## config.mk

```make
export PLATFORM = ihp-sg13g2
export DESIGN_NAME = prog_run_ctrl
export DESIGN_NICKNAME = d
export VERILOG_FILES = /design/src/rtl/prog_run_ctrl.sv
export SDC_FILE = /design/constraint.sdc
export NUM_CORES = 1
export LEC_CHECK = 0
export BUFFER_PORTS_ARGS = -buffer_cell sg13g2_buf_2
export CAP_MARGIN = 20
export CELL_PAD_IN_SITES_DETAIL_PLACEMENT = 0
export CELL_PAD_IN_SITES_GLOBAL_PLACEMENT = 1
export CORE_MARGIN = 24
export CORE_UTILIZATION = 42
export DETAILED_ROUTE_END_ITERATION = 7
export PLACE_DENSITY_LB_ADDON = 0.1
export SLEW_MARGIN = 20
export SYNTH_ARGS = -nofsm -noshare
export SYNTH_HDL_FRONTEND = slang
export SYNTH_SLANG_ARGS = --single-unit
export TNS_END_PERCENT = 100
```

## constraint.sdc

```tcl
create_clock -name Clk -period 1.6 [get_ports Clk]
set_clock_uncertainty 0.15 [all_clocks]
set_input_delay 0.08 -clock Clk [delete_from_list [all_inputs] [get_ports Clk]]
set_output_delay 0.08 -clock Clk [all_outputs]
set_load 0.01 [all_outputs]
```

## src/rtl/prog_run_ctrl.sv

```systemverilog
// prog_run_ctrl
// -------------
// Run controller for the single-cycle CPU datapath. It sequences one program
// execution:
//   IDLE -> ARM  : host asserts Start; the core is held in reset while the
//                  host loads operands into data memory.
//   ARM  -> INIT : Start is released; the program select is latched here.
//   INIT -> RUN  : one cycle that strobes the program start address into the PC.
//   RUN  -> DONE : the decoder flags Halt, or the cycle watchdog expires.
//   DONE -> ARM  : host asserts Start again for the next run.
//
// Ports
//   Clk       in   system clock, rising edge
//   Reset     in   asynchronous active-low reset
//   Start     in   host launch request (level)
//   ProgSel   in   program select, latched on ARM->INIT
//   Halt      in   decoder reports a halt instruction at the current PC
//   Stall     in   datapath stall request
//   CoreRst   out  hold register file / datapath in reset (ARM)
//   PcLoad    out  one-cycle PC load strobe (INIT)
//   PcInit    out  PC load value, zero outside INIT
//   PcEn      out  PC advance / writeback enable (RUN & ~Stall & ~Halt)
//   Ack       out  run complete (DONE)
//   Timeout   out  last run was ended by the watchdog
//   CycleCnt  out  RUN cycles of the last or current run
module prog_run_ctrl #(
  parameter int unsigned           PC_W       = 10,
  parameter int unsigned           CNT_W      = 16,
  parameter logic [CNT_W-1:0]      MAX_CYCLES = 16'd50000,
  parameter logic [PC_W-1:0]       PROG0_ADDR = 10'd0,
  parameter logic [PC_W-1:0]       PROG1_ADDR = 10'd128,
  parameter logic [PC_W-1:0]       PROG2_ADDR = 10'd256,
  parameter logic [PC_W-1:0]       PROG3_ADDR = 10'd384
) (
  input  logic             Clk,
  input  logic             Reset,
  input  logic             Start,
  input  logic [1:0]       ProgSel,
  input  logic             Halt,
  input  logic             Stall,
  output logic             CoreRst,
  output logic             PcLoad,
  output logic [PC_W-1:0]  PcInit,
  output logic             PcEn,
  output logic             Ack,
  output logic             Timeout,
  output logic [CNT_W-1:0] CycleCnt
);

  typedef enum logic [2:0] {
    ST_IDLE = 3'd0,
    ST_ARM  = 3'd1,
    ST_INIT = 3'd2,
    ST_RUN  = 3'd3,
    ST_DONE = 3'd4
  } state_t;

  // The watchdog fires while the counter still shows the last permitted RUN
  // cycle, so a run can never last more than MAX_CYCLES cycles.
  localparam logic [CNT_W-1:0] LIMIT_LAST = MAX_CYCLES - {{(CNT_W-1){1'b0}}, 1'b1};
  localparam logic [CNT_W-1:0] CNT_MAX    = {CNT_W{1'b1}};

  state_t           state_q;
  logic [1:0]       sel_q;
  logic [CNT_W-1:0] cnt_q;
  logic             timeout_q;
  logic             core_rst_q;
  logic             pc_load_q;
  logic             ack_q;
  logic             run_q;

  // Start address lookup for a program select value.
  function automatic logic [PC_W-1:0] start_addr(input logic [1:0] sel);
    logic [PC_W-1:0] addr;
    case (sel)
      2'd0:    addr = PROG0_ADDR;
      2'd1:    addr = PROG1_ADDR;
      2'd2:    addr = PROG2_ADDR;
      2'd3:    addr = PROG3_ADDR;
      default: addr = PROG0_ADDR;
    endcase
    return addr;
  endfunction

  // Counter increment that sticks at all-ones instead of wrapping.
  function automatic logic [CNT_W-1:0] sat_inc(input logic [CNT_W-1:0] v);
    logic [CNT_W-1:0] r;
    if (v == CNT_MAX) begin
      r = v;
    end else begin
      r = v + {{(CNT_W-1){1'b0}}, 1'b1};
    end
    return r;
  endfunction

  // Run sequencer: state, latched select, counter, watchdog flag and the
  // registered control outputs, which are all set for the state being entered.
  always_ff @(posedge Clk or negedge Reset) begin
    if (!Reset) begin
      state_q    <= ST_IDLE;
      sel_q      <= 2'd0;
      cnt_q      <= {CNT_W{1'b0}};
      timeout_q  <= 1'b0;
      core_rst_q <= 1'b0;
      pc_load_q  <= 1'b0;
      ack_q      <= 1'b0;
      run_q      <= 1'b0;
    end else begin
      case (state_q)
        ST_IDLE: begin
          if (Start) begin
            state_q    <= ST_ARM;
            core_rst_q <= 1'b1;
          end else begin
            state_q    <= ST_IDLE;
          end
        end
        ST_ARM: begin
          if (Start) begin
            state_q    <= ST_ARM;
          end else begin
            // Host finished loading memory: latch the program and start fresh.
            state_q    <= ST_INIT;
            sel_q      <= ProgSel;
            core_rst_q <= 1'b0;
            pc_load_q  <= 1'b1;
            cnt_q      <= {CNT_W{1'b0}};
            timeout_q  <= 1'b0;
          end
        end
        ST_INIT: begin
          state_q   <= ST_RUN;
          pc_load_q <= 1'b0;
          run_q     <= 1'b1;
        end
        ST_RUN: begin
          if (Halt) begin
            // Halt has priority over the watchdog; the halt cycle is counted.
            state_q <= ST_DONE;
            run_q   <= 1'b0;
            ack_q   <= 1'b1;
            cnt_q   <= sat_inc(cnt_q);
          end else if (cnt_q == LIMIT_LAST) begin
            // Watchdog expiry: counter is left at the last permitted value.
            state_q   <= ST_DONE;
            run_q     <= 1'b0;
            ack_q     <= 1'b1;
            timeout_q <= 1'b1;
          end else begin
            state_q <= ST_RUN;
            cnt_q   <= sat_inc(cnt_q);
          end
        end
        ST_DONE: begin
          if (Start) begin
            // Counter and Timeout keep the finished run's result until INIT.
            state_q    <= ST_ARM;
            ack_q      <= 1'b0;
            core_rst_q <= 1'b1;
          end else begin
            state_q    <= ST_DONE;
          end
        end
        default: begin
          state_q    <= ST_IDLE;
          sel_q      <= 2'd0;
          cnt_q      <= {CNT_W{1'b0}};
          timeout_q  <= 1'b0;
          core_rst_q <= 1'b0;
          pc_load_q  <= 1'b0;
          ack_q      <= 1'b0;
          run_q      <= 1'b0;
        end
      endcase
    end
  end

  // PcInit is decoded from registered state only; it reads zero outside INIT.
  always_comb begin
    if (pc_load_q) begin
      PcInit = start_addr(sel_q);
    end else begin
      PcInit = {PC_W{1'b0}};
    end
  end

  // Stall and Halt gate the advance in the same cycle, so the halting
  // instruction never moves the PC.
  assign PcEn     = run_q & ~Stall & ~Halt;
  assign CoreRst  = core_rst_q;
  assign PcLoad   = pc_load_q;
  assign Ack      = ack_q;
  assign Timeout  = timeout_q;
  assign CycleCnt = cnt_q;

endmodule

```

== After elaboration in Yosys (flattened, before gate mapping) ==
Cells that the tools add are included.
Widths: inputs -> output; s select.

* Input bits: 7
* Register bits after elaboration: 26
* Logic and storage cells: 80
* Output and inout port bits: 31

* Bitwise operators: 10
* Muxes and demuxes: 29
* Reductions and logical operators: 16
* $add $sub $neg: 1
* Equal/unequal tests: 16

{| class="wikitable"
|+ Operator list
! kind !! count
|-
| $mux 16 || 4
|-
| $pmux 16 s3 || 1
|-
| $pmux 10 s4 || 1
|-
| $eq 16x16->1 const B || 2
|-
| $add 16x1->16 const B || 1
|-
| $pmux 3 s5 || 1
|-
| $pmux 1 s3 || 4
|-
| $reduce_or 3->1 || 4
|-
| $mux 1 || 10
|-
| $mux 10 || 1
|-
| $mux 3 || 3
|-
| $reduce_and 3->1 || 3
|-
| $ne 2x2->1 const B || 4
|-
| $not 1->1 || 8
|-
| $eq 3x2->1 const B || 2
|-
| $ne 3x3->1 const B || 2
|-
| $reduce_and 2->1 || 3
|-
| $eq 2x2->1 const B || 2
|-
| $mux 2 || 2
|-
| $pmux 2 s2 || 1
|-
| $reduce_and 4->1 || 1
|-
| $reduce_or 2->1 || 2
|-
| $reduce_or 4->1 || 1
|-
| $eq 3x1->1 const B || 1
|-
| other kinds (7) || 8
|}

== Logic depth before layout (Yosys ltp) ==
Gate-level depths: netlist of run 1.

* Word-level depth: 5
* Depth in mapped cells: 7
* Depth with buffers taken out: 5

== Worst setup path before layout of run 1 ==
OpenSTA, ideal clock, no wires.

* Path type: register to register
* From: reg cnt_q[6] (netlist: CycleCnt[6])
* To: reg cnt_q[2] (netlist: CycleCnt[2])
* Path buffers: 0
* Library setup time: 0.138 ns
* Path slack: 0.182 ns
* Data required time: 1.312 ns
* Clock period less this slack: 1.418 ns
* Arrival time: 1.130 ns
* Stages on the path, launching flop included: 6
* Cell sequence: dfrbpq_1 -> nand4_1 -> or4_1 -> nor3_2 -> nor3_2 -> a221oi_1

* Word-level cells in the longest chain between the ends: 5
* Elaborated cells on any way between the ends: 8
* Classes of those cells: eq/ne: 3; mux: 4; reduce/logical: 1

{| class="wikitable"
|+ Ends and longest elaborated chain
! item !! line !! text
|-
| start, declared || 65 || <nowiki>logic [CNT_W-1:0] cnt_q;</nowiki>
|-
| start signal, assigned || 102 || <nowiki>cnt_q <= {CNT_W{1'b0}};</nowiki>
|-
| start signal, assigned || 127 || <nowiki>cnt_q <= {CNT_W{1'b0}};</nowiki>
|-
| start signal, assigned || 142 || <nowiki>cnt_q <= sat_inc(cnt_q);</nowiki>
|-
| $eq 16x16->1 || 88 || <nowiki>if (v == CNT_MAX) begin</nowiki>
|-
| $mux 16 (3 in series) || -- ||
|-
| $pmux 16 s3 || -- ||
|}

Several ways; a longest one is shown, not always the timed one. The select of a mux whose other input is x is not followed.
A chain may end at the register's enable or synchronous reset.

== Worst setup path in the final report of run 1 ==
* From: reg cnt_q[2] (netlist: CycleCnt[2])
* To: reg cnt_q[13] (netlist: CycleCnt[13])

* Word-level cells in the longest chain between the ends: 5
* Elaborated cells on any way between the ends: 9
* Classes of those cells: add/sub: 1; eq/ne: 3; mux: 4; reduce/logical: 1

{| class="wikitable"
|+ Ends and longest elaborated chain
! item !! line !! text
|-
| $add 16x1->16 or $eq 16x16->1 (tied branches) || 91, 88 ||
|-
| $mux 16 || 88 ||
|-
| $mux 16 || 143 || <nowiki>end else if (cnt_q == LIMIT_LAST) begin</nowiki>
|-
| $mux 16 || 137 || <nowiki>if (Halt) begin</nowiki>
|-
| $pmux 16 s3 || 109 || <nowiki>case (state_q)</nowiki>
|}

Several ways; a longest one is shown, not always the timed one. The select of a mux whose other input is x is not followed.

==> impl_metrics.csv, run 1 <==
group,metric,value,unit
power,intPower,0.00139,W
timing,slew_violations,0,
timing,worstMarginPinSlew,253,ps
floorplanning,coreArea,6020,um2
timing,fin_tns_setup,0,ps
routing,postRouteAntennaNets,0,
finish,stdcell_area,3240,um2
power,comb_power_share,29.6,%
clock_network,htreeDepth,2,
placed_design,portBuffers,29,
worst_setup_path,worst_path_max_delay_cell,"dfrbpq_1",
synthesis,ys_seq_area_share,47.8,%
routing,vias,1478,
routing,drc,0,
worst_setup_path,cp.required,1500,ps
finish,fin_nets,248,
worst_setup_path,critical_path_class,"flip-flop to flip-flop",
synthesis,netlist_instances,181,
clock_network,clock_latency,200,ps
timing,rsz0062_at_grt,"false",
clock_network,cts.sinks,26,
clock_network,root_buffer,"buf_4",
floorplanning,rows,20,
synthesis,avgSynthCellArea,14.7,um2
routing,drt-total-wl,6240,um
finish,stdcell_count,241,
timing,final-hold-violation-count,0,
worst_setup_path,path_cells,"nand4_1 > buf_1 > buf_1 > nor2_1 > nand2_1 > or4_1 > a221oi_1",
clock_network,numCtsBuffers,5,
placed_design,gp_congestion,0.485,
routing,firstDrtPassIters,4,
global_routing,antenna_found_initial,0,
worst_setup_path,cp-start-kind,"flip-flop",
worst_hold_path,timing.hold.worst.class,"primary input to flip-flop",
placed_design,place_inst,227,
routing,routedWlPerCell,25.9,um
synthesis,syn_area,2670,um2
clock_network,cts_tree,"built",
power,peakVddDrop,6.09,mV
finish,layout-drive-gt1-share,16.6,%
floorplanning,chipHeight,128,um
timing,timing.final.crit_share,93.1,%
floorplanning,die_w,128,um
worst_setup_path,worstPathMaxFanout,5,
routing,drtIter0Drc,57,
global_routing,grt_pass1_vias,1550,
timing,period_minus_slack,1490,ps
clock_network,clockBufferDepth,2,
global_routing,grt_overflow_total,0,
placed_design,dp_hpwl,4950,um
worst_setup_path,crit_path_end_kind,"flip-flop",
floorplanning,pin_count,38,
clock_network,ctsResizeCount,0,
global_routing,grt_max_degree,9,
clock_network,clk_pin_slew_worst_paths,50,ps
floorplanning,start_util,44.3,%
floorplanning,num_tap_cells,0,
synthesis,yosysWarnings,1,
floorplanning,dieArea,16300,um2
worst_setup_path,arrival,1390,ps
global_routing,grt_usage,5.36,%
finish,n_antenna_cell,0,
power,p_clk_share,13.3,%
power,p_sw_share,29.3,%
synthesis,synth_seq_cells,26,
synthesis,synth_cell_types,25,
placed_design,placed_area,3050,um2
finish,syn_to_final_growth,21.5,%
worst_setup_path,crit_top_cell,"buf_1",
timing,setup_viol,0,
timing,fmax,671,MHz
routing,routed_via_density,6.13,
global_routing,grt_pass1_wl,9780,um
power,power.leakage,186,nW
finish,fin_util,53.8,%
run_status,status,"finished, final reports clean",
power,pwr-share-seq,57.1,%
timing,maxSlewHeadroom,89.9,%
timing,drv_fanout,0,
power,power.density,608,nW/um2
power,p_switching,0.000578,W
worst_setup_path,cpPeakStageDelay,220,ps
run,maxCapViolations,0,
stage by stage:
| step | setup WS [ps] | hold WS (ps) | total power (W) |
|---|---|---|---|
| detailed placement | 72.5 | 136 | 0.00171 |
| global route | 24.4 | 98.5 | 0.00208 |
| floorplan | 182 | 27.0 | 0.00149 |
| CTS | 63.7 | 53.7 | 0.00198 |
| global placement | 125 | 134 | 0.00170 |
| finish | 111 | 64.7 | 0.00197 |
power groups by stage:
| stage | combinational, W | clock, W | sequential, W |
|---|---|---|---|
| after floorplan | 0.000350 | 0 | 0.00114 |
| after global placement | 0.000566 | 0 | 0.00113 |
| after detailed placement | 0.000578 | 0 | 0.00114 |
| after CTS | 0.000587 | 0.000273 | 0.00112 |
| after global routing | 0.000653 | 0.000294 | 0.00114 |
| final | 0.000584 | 0.000262 | 0.00113 |
flip-flops by register name, summed over array words and instances, names as in the netlist:
name,cells
CycleCnt,16
PcLoad,1
run_q,1
state_q,3
sel_q,2
CoreRst,1
Timeout,1
Ack,1
cell type report:
cell class	instances	area (um2)
clock buffer	5	72.6
clock inverter	2	10.9
fill	362	2780
inverter	11	59.9
multi-input combinational	129	1220
sequential	26	1270
tie	8	58.1
timing repair buffer	60	544
per-layer routing:
metal	global-route usage [%]	wire (um)	vias to the layer above	part of all wire, %
Metal5	0	3	-	0.048
Metal4	0.0289	139	2	2.2
Metal3	9.47	3060	43	49
Metal2	12.2	3040	663	49
Metal1	-	-	770	-
final timing paths:
check	start	endpoint	slack (ps)	depth (start not counted)
setup / recovery	CycleCnt[2]	CycleCnt[13]	110	7
hold / removal	Halt	run_q	60	4
setup reg to reg	CycleCnt[2]	CycleCnt[13]	110	7
hold reg to reg	Timeout	Timeout	150	2
max in group asynchronous	Reset	sel_q[0]	660	3
min in group asynchronous	Reset	state_q[1]	310	2
synthesized netlist by cell type (all sizes together):
cell     n  area (um2)
and2     5        45.4
or4      3        45.4
a21o     2        25.4
o21ai   22         200
a21oi   14         127
or2      2        18.1
a22oi    4        43.4
nand3    5        45.4
dfrbpq  26        1270
and4     1        14.5
nand2   21         152
nand2b   5        45.4
buf     14         105
nor3    11         114
nor2    12        87.1
a221oi   5        72.6
nor2b    2        18.1
tielo    1        7.26
inv     11        59.9
and3     2        25.4
nand4    4        43.5
nor4     9        98.0
worst max-delay path: cells and delay by family (launching register included):
family,cells,cell delay [ps]
AND/OR/NAND/NOR,4,620
buffers and inverters,2,200
AO/OA/AOI/OAI,1,160
flip-flops,1,220
what timing repair did:
item                                   in CTS  in global routing
hold buffers                                4                  0
setup buffers                               0                  3
endpoints found under the hold margin       6                  0
setup endpoints to repair                   0                  9
kinds of logic after synthesis:
group,Yosys count,share of synthesized area [%]
AO/OA/AOI/OAI,47,17.5
buffers and inverters,25,6.19
flip-flops,26,47.8
other,1,0.272
AND/OR/NAND/NOR,82,28.2
cell usage in the layout (no fill, tap or decap), types with 2 or more instances in the layout:
cell type       n
o21ai_1        22
buf_1          24
nor2b_1         2
or2_1           2
inv_1          13
or4_1           2
nand4_1         4
a22oi_1         4
tielo           8
nor3_2          2
a21o_1          2
and3_1          2
a21oi_1        14
nand2b_1        5
buf_2          31
nor3_1          9
nor4_1          9
dlygate4sd3_1   4
dfrbpq_1       26
nand3_1         5
and2_1          5
a221oi_1        5
nor2_1         12
buf_4           5
nand2_1        21
Note: power is estimated with default switching activity, not from simulation.
==> inputs of run 2 (changes only) <==
--- a/config.mk
+++ b/config.mk
@@ -10,7 +10,7 @@
 export CELL_PAD_IN_SITES_DETAIL_PLACEMENT = 0
 export CELL_PAD_IN_SITES_GLOBAL_PLACEMENT = 1
 export CORE_MARGIN = 24
-export CORE_UTILIZATION = 42
+export CORE_UTILIZATION = 45
 export DETAILED_ROUTE_END_ITERATION = 7
 export PLACE_DENSITY_LB_ADDON = 0.1
 export SLEW_MARGIN = 20
==> constraint.sdc (replaced) <==
create_clock -name Clk -period 1.8 [get_ports Clk]
set_clock_uncertainty 0.15 [all_clocks]
set_input_delay 0.09 -clock Clk [delete_from_list [all_inputs] [get_ports Clk]]
set_output_delay 0.09 -clock Clk [all_outputs]
set_load 0.1 [all_outputs]
==> impl_metrics.csv, run 2 (synthesis results as in run 1) <==
group,metric,value,unit
run_status,status,"finished, final reports clean",
worst_setup_path,worstPathMaxFanout,8,
finish,layout-drive-gt1-share,16.2,%
routing,routed_via_density,6.56,
floorplanning,chipHeight,125,um
floorplanning,dieArea,15600,um2
timing,timing.final.crit_share,91.2,%
timing,rsz0062_at_grt,"false",
power,pwr-share-seq,50.8,%
global_routing,grt_pass1_vias,1525,
clock_network,clockBufferDepth,2,
power,p_switching,0.000771,W
routing,firstDrtPassIters,4,
power,peakVddDrop,7.36,mV
power,power.leakage,161,nW
power,comb_power_share,37.5,%
routing,drtIter0Drc,110,
floorplanning,rows,19,
floorplanning,die_w,125,um
power,p_sw_share,38.7,%
global_routing,grt_max_degree,9,
global_routing,grt_usage,5.45,%
worst_setup_path,crit_path_end_kind,"flip-flop",
timing,maxSlewHeadroom,87.3,%
clock_network,clk_pin_slew_worst_paths,50,ps
placed_design,gp_congestion,0.553,
global_routing,grt_overflow_total,0,
finish,largest_register_ffs,16,
clock_network,cts_tree,"built",
floorplanning,pin_count,38,
finish,syn_to_final_growth,17.2,%
routing,top_layer_used,"Metal5",
run,maxCapViolations,0,
floorplanning,start_util,48.4,%
worst_hold_path,timing.hold.worst.class,"primary input to flip-flop",
finish,final_common_cell,"buf_2",
worst_setup_path,cp.required,1700,ps
routing,wl_metal3,3000,um
timing,fin_tns_setup,0,ps
floorplanning,coreArea,5520,um2
timing,worstMarginPinSlew,318,ps
routing,vias,1495,
routing,wl_metal4,148,um
routing,routedWlPerCell,26.4,um
floorplanning,num_tap_cells,0,
worst_setup_path,arrival,1540,ps
timing,fmax,609,MHz
timing,period_minus_slack,1640,ps
routing,drt-total-wl,6020,um
power,power.density,638,nW/um2
timing,drv_fanout,0,
power,intPower,0.00122,W
clock_network,root_buffer,"buf_4",
clock_network,cts.sinks,26,
worst_setup_path,critical_path_class,"flip-flop to flip-flop",
routing,drc,0,
placed_design,dp_hpwl,4650,um
routing,wl_metal2,2870,um
finish,n_antenna_cell,0,
global_routing,grt_pass1_wl,9660,um
finish,most-common-layout-cells,"buf_2 (29), dfrbpq_1 (26), o21ai_1 (22)",
worst_setup_path,cp-start-kind,"flip-flop",
timing,slew_violations,0,
clock_network,htreeDepth,2,
clock_network,clock_latency,200,ps
finish,fin_nets,235,
timing,holdWs,115,ps
global_routing,antenna_found_initial,0,
power,p_clk_share,11.7,%
routing,postRouteAntennaNets,0,
timing,setup_viol,0,
placed_design,portBuffers,29,
timing,final-hold-violation-count,0,
clock_network,numCtsBuffers,5,
==> run 2: changes by cell type in the layout (fill, tap and decap cells not counted) <==
cell / delta
buf_2: -2
buf_8: -1
buf_1: -10
==> run 2: final timing paths <==
check                       startpoint           to  slack (ps)  depth (start not counted)
max                        CycleCnt[1]  CycleCnt[5]         160                          6
min                               Halt   state_q[1]         120                          4
max in group asynchronous        Reset  CycleCnt[9]         860                          3
min reg2reg                    Timeout      Timeout         140                          2
min in group asynchronous        Reset      Timeout         330                          2
max reg2reg                CycleCnt[1]  CycleCnt[5]         160                          6
==> run 2: what timing repair did <==
action	in CTS	in global routing
endpoints found under the setup margin	0	2
setup buffers	0	2
hold buffers	4	0
gates resized for setup	0	0
hold endpoints to repair	7	0
==> run 2: power groups by stage <==
stage | clock network, W | logic, W | registers (W)
6_report | 0.000233 | 0.000747 | 0.00101
5_1_grt | 0.000263 | 0.000807 | 0.00102
4_1_cts | 0.000242 | 0.000744 | 0.00101
3_5_place_dp | 0 | 0.000737 | 0.00102
3_3_place_gp | 0 | 0.000731 | 0.00102
2_1_floorplan | 0 | 0.000400 | 0.00118
==> run 2: metal layers <==
| metal | up-vias | global-route usage [%] |
|---|---|---|
| Metal1 | 745 | - |
| Metal2 | 709 | 13.2 |
| Metal3 | 39 | 9.06 |
| Metal4 | 2 | 0 |
| Metal5 | - | 0 |
==> run 2: stage by stage <==
stage	worst slack, ps	std cells	util [%]	instance area, um2	total power, W
2_1_floorplan	16.1	188	-	2720	0.00158
3_3_place_gp	236	215	53.7	2960	0.00175
3_5_place_dp	167	215	53.7	2960	0.00176
4_1_cts	146	226	56.4	3110	0.00200
5_1_grt	41.1	228	56.7	3130	0.00209
6_report	159	228	56.7	3130	0.00199
==> run 2: final cells by class <==
cell class / count / area, um2
clock buffer: 5 / 72.6
tie: 8 / 58.1
clock inverter: 2 / 10.9
sequential: 26 / 1270
inverter: 11 / 59.9
timing repair buffer: 47 / 430
multi-input combinational: 129 / 1220
fill: 315 / 2390
==> run 2: worst max-delay path: stages (launching register included) <==
cell and delay [ps]:
dfrbpq_1 260, nand4_1 220, buf_1 130, or4_1 240, nor3_2 230, nor4_1 110
a221oi_1 150
==> inputs of run 3 (changes only) <==
--- a/config.mk
+++ b/config.mk
@@ -12,7 +12,7 @@
 export CORE_MARGIN = 24
 export CORE_UTILIZATION = 45
 export DETAILED_ROUTE_END_ITERATION = 7
-export PLACE_DENSITY_LB_ADDON = 0.1
+export PLACE_DENSITY = 0.84
 export SLEW_MARGIN = 20
 export SYNTH_ARGS = -nofsm -noshare
 export SYNTH_HDL_FRONTEND = slang
==> impl_metrics.csv, run 3 (synthesis results as in run 1) <==
group,metric,value,unit
run_status,status,"finished, final reports clean",
floorplanning,start_util,48.4,%
worst_setup_path,arrival,1550,ps
routing,wl_metal3,2920,um
placed_design,pre_cts_ws,134,ps
clock_network,clock_latency,200,ps
power,peakVddDrop,5.80,mV
global_routing,grt_overflow_total,0,
power,p_clk_share,11.9,%
global_routing,grt_pass1_wl,9550,um
floorplanning,coreArea,5520,um2
power,power.leakage,159,nW
timing,setup_viol,0,
power,comb_power_share,37.1,%
worst_setup_path,critical_path_class,"flip-flop to flip-flop",
floorplanning,dieArea,15600,um2
power,p_sw_share,38.6,%
worst_hold_path,timing.hold.worst.class,"primary input to flip-flop",
timing,slew_violations,0,
routing,routedWlPerCell,26.5,um
finish,fin_util,56.4,%
timing,period_minus_slack,1650,ps
routing,routed_via_density,6.62,
routing,wl_metal4,227,um
worst_hold_path,worstHoldStart,"Halt",
global_routing,grt_max_degree,9,
placed_design,gp_congestion,0.542,
worst_setup_path,cp-start-kind,"flip-flop",
routing,wl_metal2,2830,um
routing,vias,1490,
floorplanning,chipHeight,125,um
worst_setup_path,r2r_setup_slack,150,ps
global_routing,grt_usage,5.37,%
finish,most-common-layout-cells,"buf_2 (32), dfrbpq_1 (26), o21ai_1 (22)",
run,maxCapViolations,0,
routing,drtIter0Drc,78,
finish,fin_nets,232,
power,intPower,0.00122,W
worst_setup_path,r2r_start,"CycleCnt[1]",
placed_design,dp_hpwl,4610,um
worst_setup_path,worstPathMaxFanout,8,
timing,worstMarginPinSlew,318,ps
clock_network,cts_tree,"built",
power,total_power,0.00198,W
timing,setup_slack,148,ps
placed_design,portBuffers,29,
routing,drc,0,
timing,fmax,605,MHz
floorplanning,die_w,125,um
placed_design,placed_area,2940,um2
finish,n_antenna_cell,0,
clock_network,htreeDepth,2,
timing,rsz0062_at_grt,"false",
finish,largest_register_ffs,16,
floorplanning,rows,19,
global_routing,antenna_found_initial,0,
power,power.density,638,nW/um2
clock_network,cts.sinks,26,
worst_setup_path,timing.rr.end,"CycleCnt[2]",
finish,syn_to_final_growth,16.6,%
worst_hold_path,hold_depth,4,
clock_network,clk_pin_slew_worst_paths,50,ps
clock_network,numCtsBuffers,5,
routing,firstDrtPassIters,4,
floorplanning,num_tap_cells,0,
finish,final_common_cell,"buf_2",
timing,maxSlewHeadroom,87.3,%
power,p_switching,0.000766,W
worst_setup_path,reg2regPathDepth,7,
worst_setup_path,crit_start,"CycleCnt[1]",
finish,layout-drive-gt1-share,17.8,%
worst_setup_path,cp.required,1700,ps
routing,drt-total-wl,5970,um
worst_setup_path,crit_path_end_kind,"flip-flop",
timing,drv_fanout,0,
timing,timing.final.crit_share,91.8,%
floorplanning,pin_count,38,
clock_network,root_buffer,"buf_4",
worst_hold_path,whs_endpoint,"run_q",
finish,nFillCells,328,
global_routing,grt_pass1_vias,1491,
power,pwr-share-seq,51.0,%
clock_network,clockBufferDepth,2,
routing,postRouteAntennaNets,0,
finish,stdcell_area,3110,um2
timing,final-hold-violation-count,0,
timing,fin_tns_setup,0,ps
==> run 3: changes by cell type in the layout (fill, tap and decap cells not counted) <==
| cell | previous run | this run |
|---|---|---|
| buf_1 | 14 | 8 |
| buf_2 | 29 | 32 |
==> run 3: layout make-up <==
type	instances	area, um2	area share (%)
Clock inverter	2	10.9	0.350
Multi-Input combinational cell	129	1220	39.3
Timing Repair Buffer	44	414	13.3
Inverter	11	59.9	1.93
Clock buffer	5	72.6	2.33
Sequential cell	26	1270	41.0
Tie cell	8	58.1	1.87
==> run 3: stage by stage <==
step,hold slack (ps),std cells
after global placement,133,212
after floorplan,37.0,188
after CTS,81.4,223
after global routing,127,225
after detailed placement,136,212
final,90.5,225
==> run 3: power by group through the flow <==
stage               Combinational, W  Sequential (W)  Clock, W
floorplan                   0.000400         0.00118         0
global placement            0.000720         0.00101         0
detailed placement          0.000729         0.00102         0
CTS                         0.000737         0.00101  0.000241
global route                0.000799         0.00102  0.000268
finish                      0.000736         0.00101  0.000236
==> run 3: how the worst max path moves through the flow <==
stage / cells past startpoint / slack, ps / end
finish: 7 / 150 / CycleCnt[2]
global route: 7 / 90 / CycleCnt[2]
CTS: 6 / 120 / CycleCnt[2]
detailed placement: 6 / 130 / CycleCnt[2]
global placement: 6 / 230 / CycleCnt[2]
floorplan: 5 / 20 / CycleCnt[2]
==> run 3: layer usage <==
layer	GRT usage, %	part of all wire [%]	vias up
Metal5	0	0	-
Metal4	0	3.8	0
Metal3	9.20	49	52
Metal2	12.7	47	696
Metal1	-	-	742
==> run 3: what timing repair did <==
item,in CTS,in global routing
hold endpoints to repair,7,0
endpoints found under the setup margin,0,1
hold buffers,4,0
gates resized for setup,0,0
setup buffers,0,2
==> run 3: worst max-delay path: stages (launching register included) <==
cell	delay, ps
dfrbpq_1	260
nand4_1	130
buf_2	130
nor4_1	190
and3_1	250
buf_1	140
nor3_2	70
a221oi_1	170
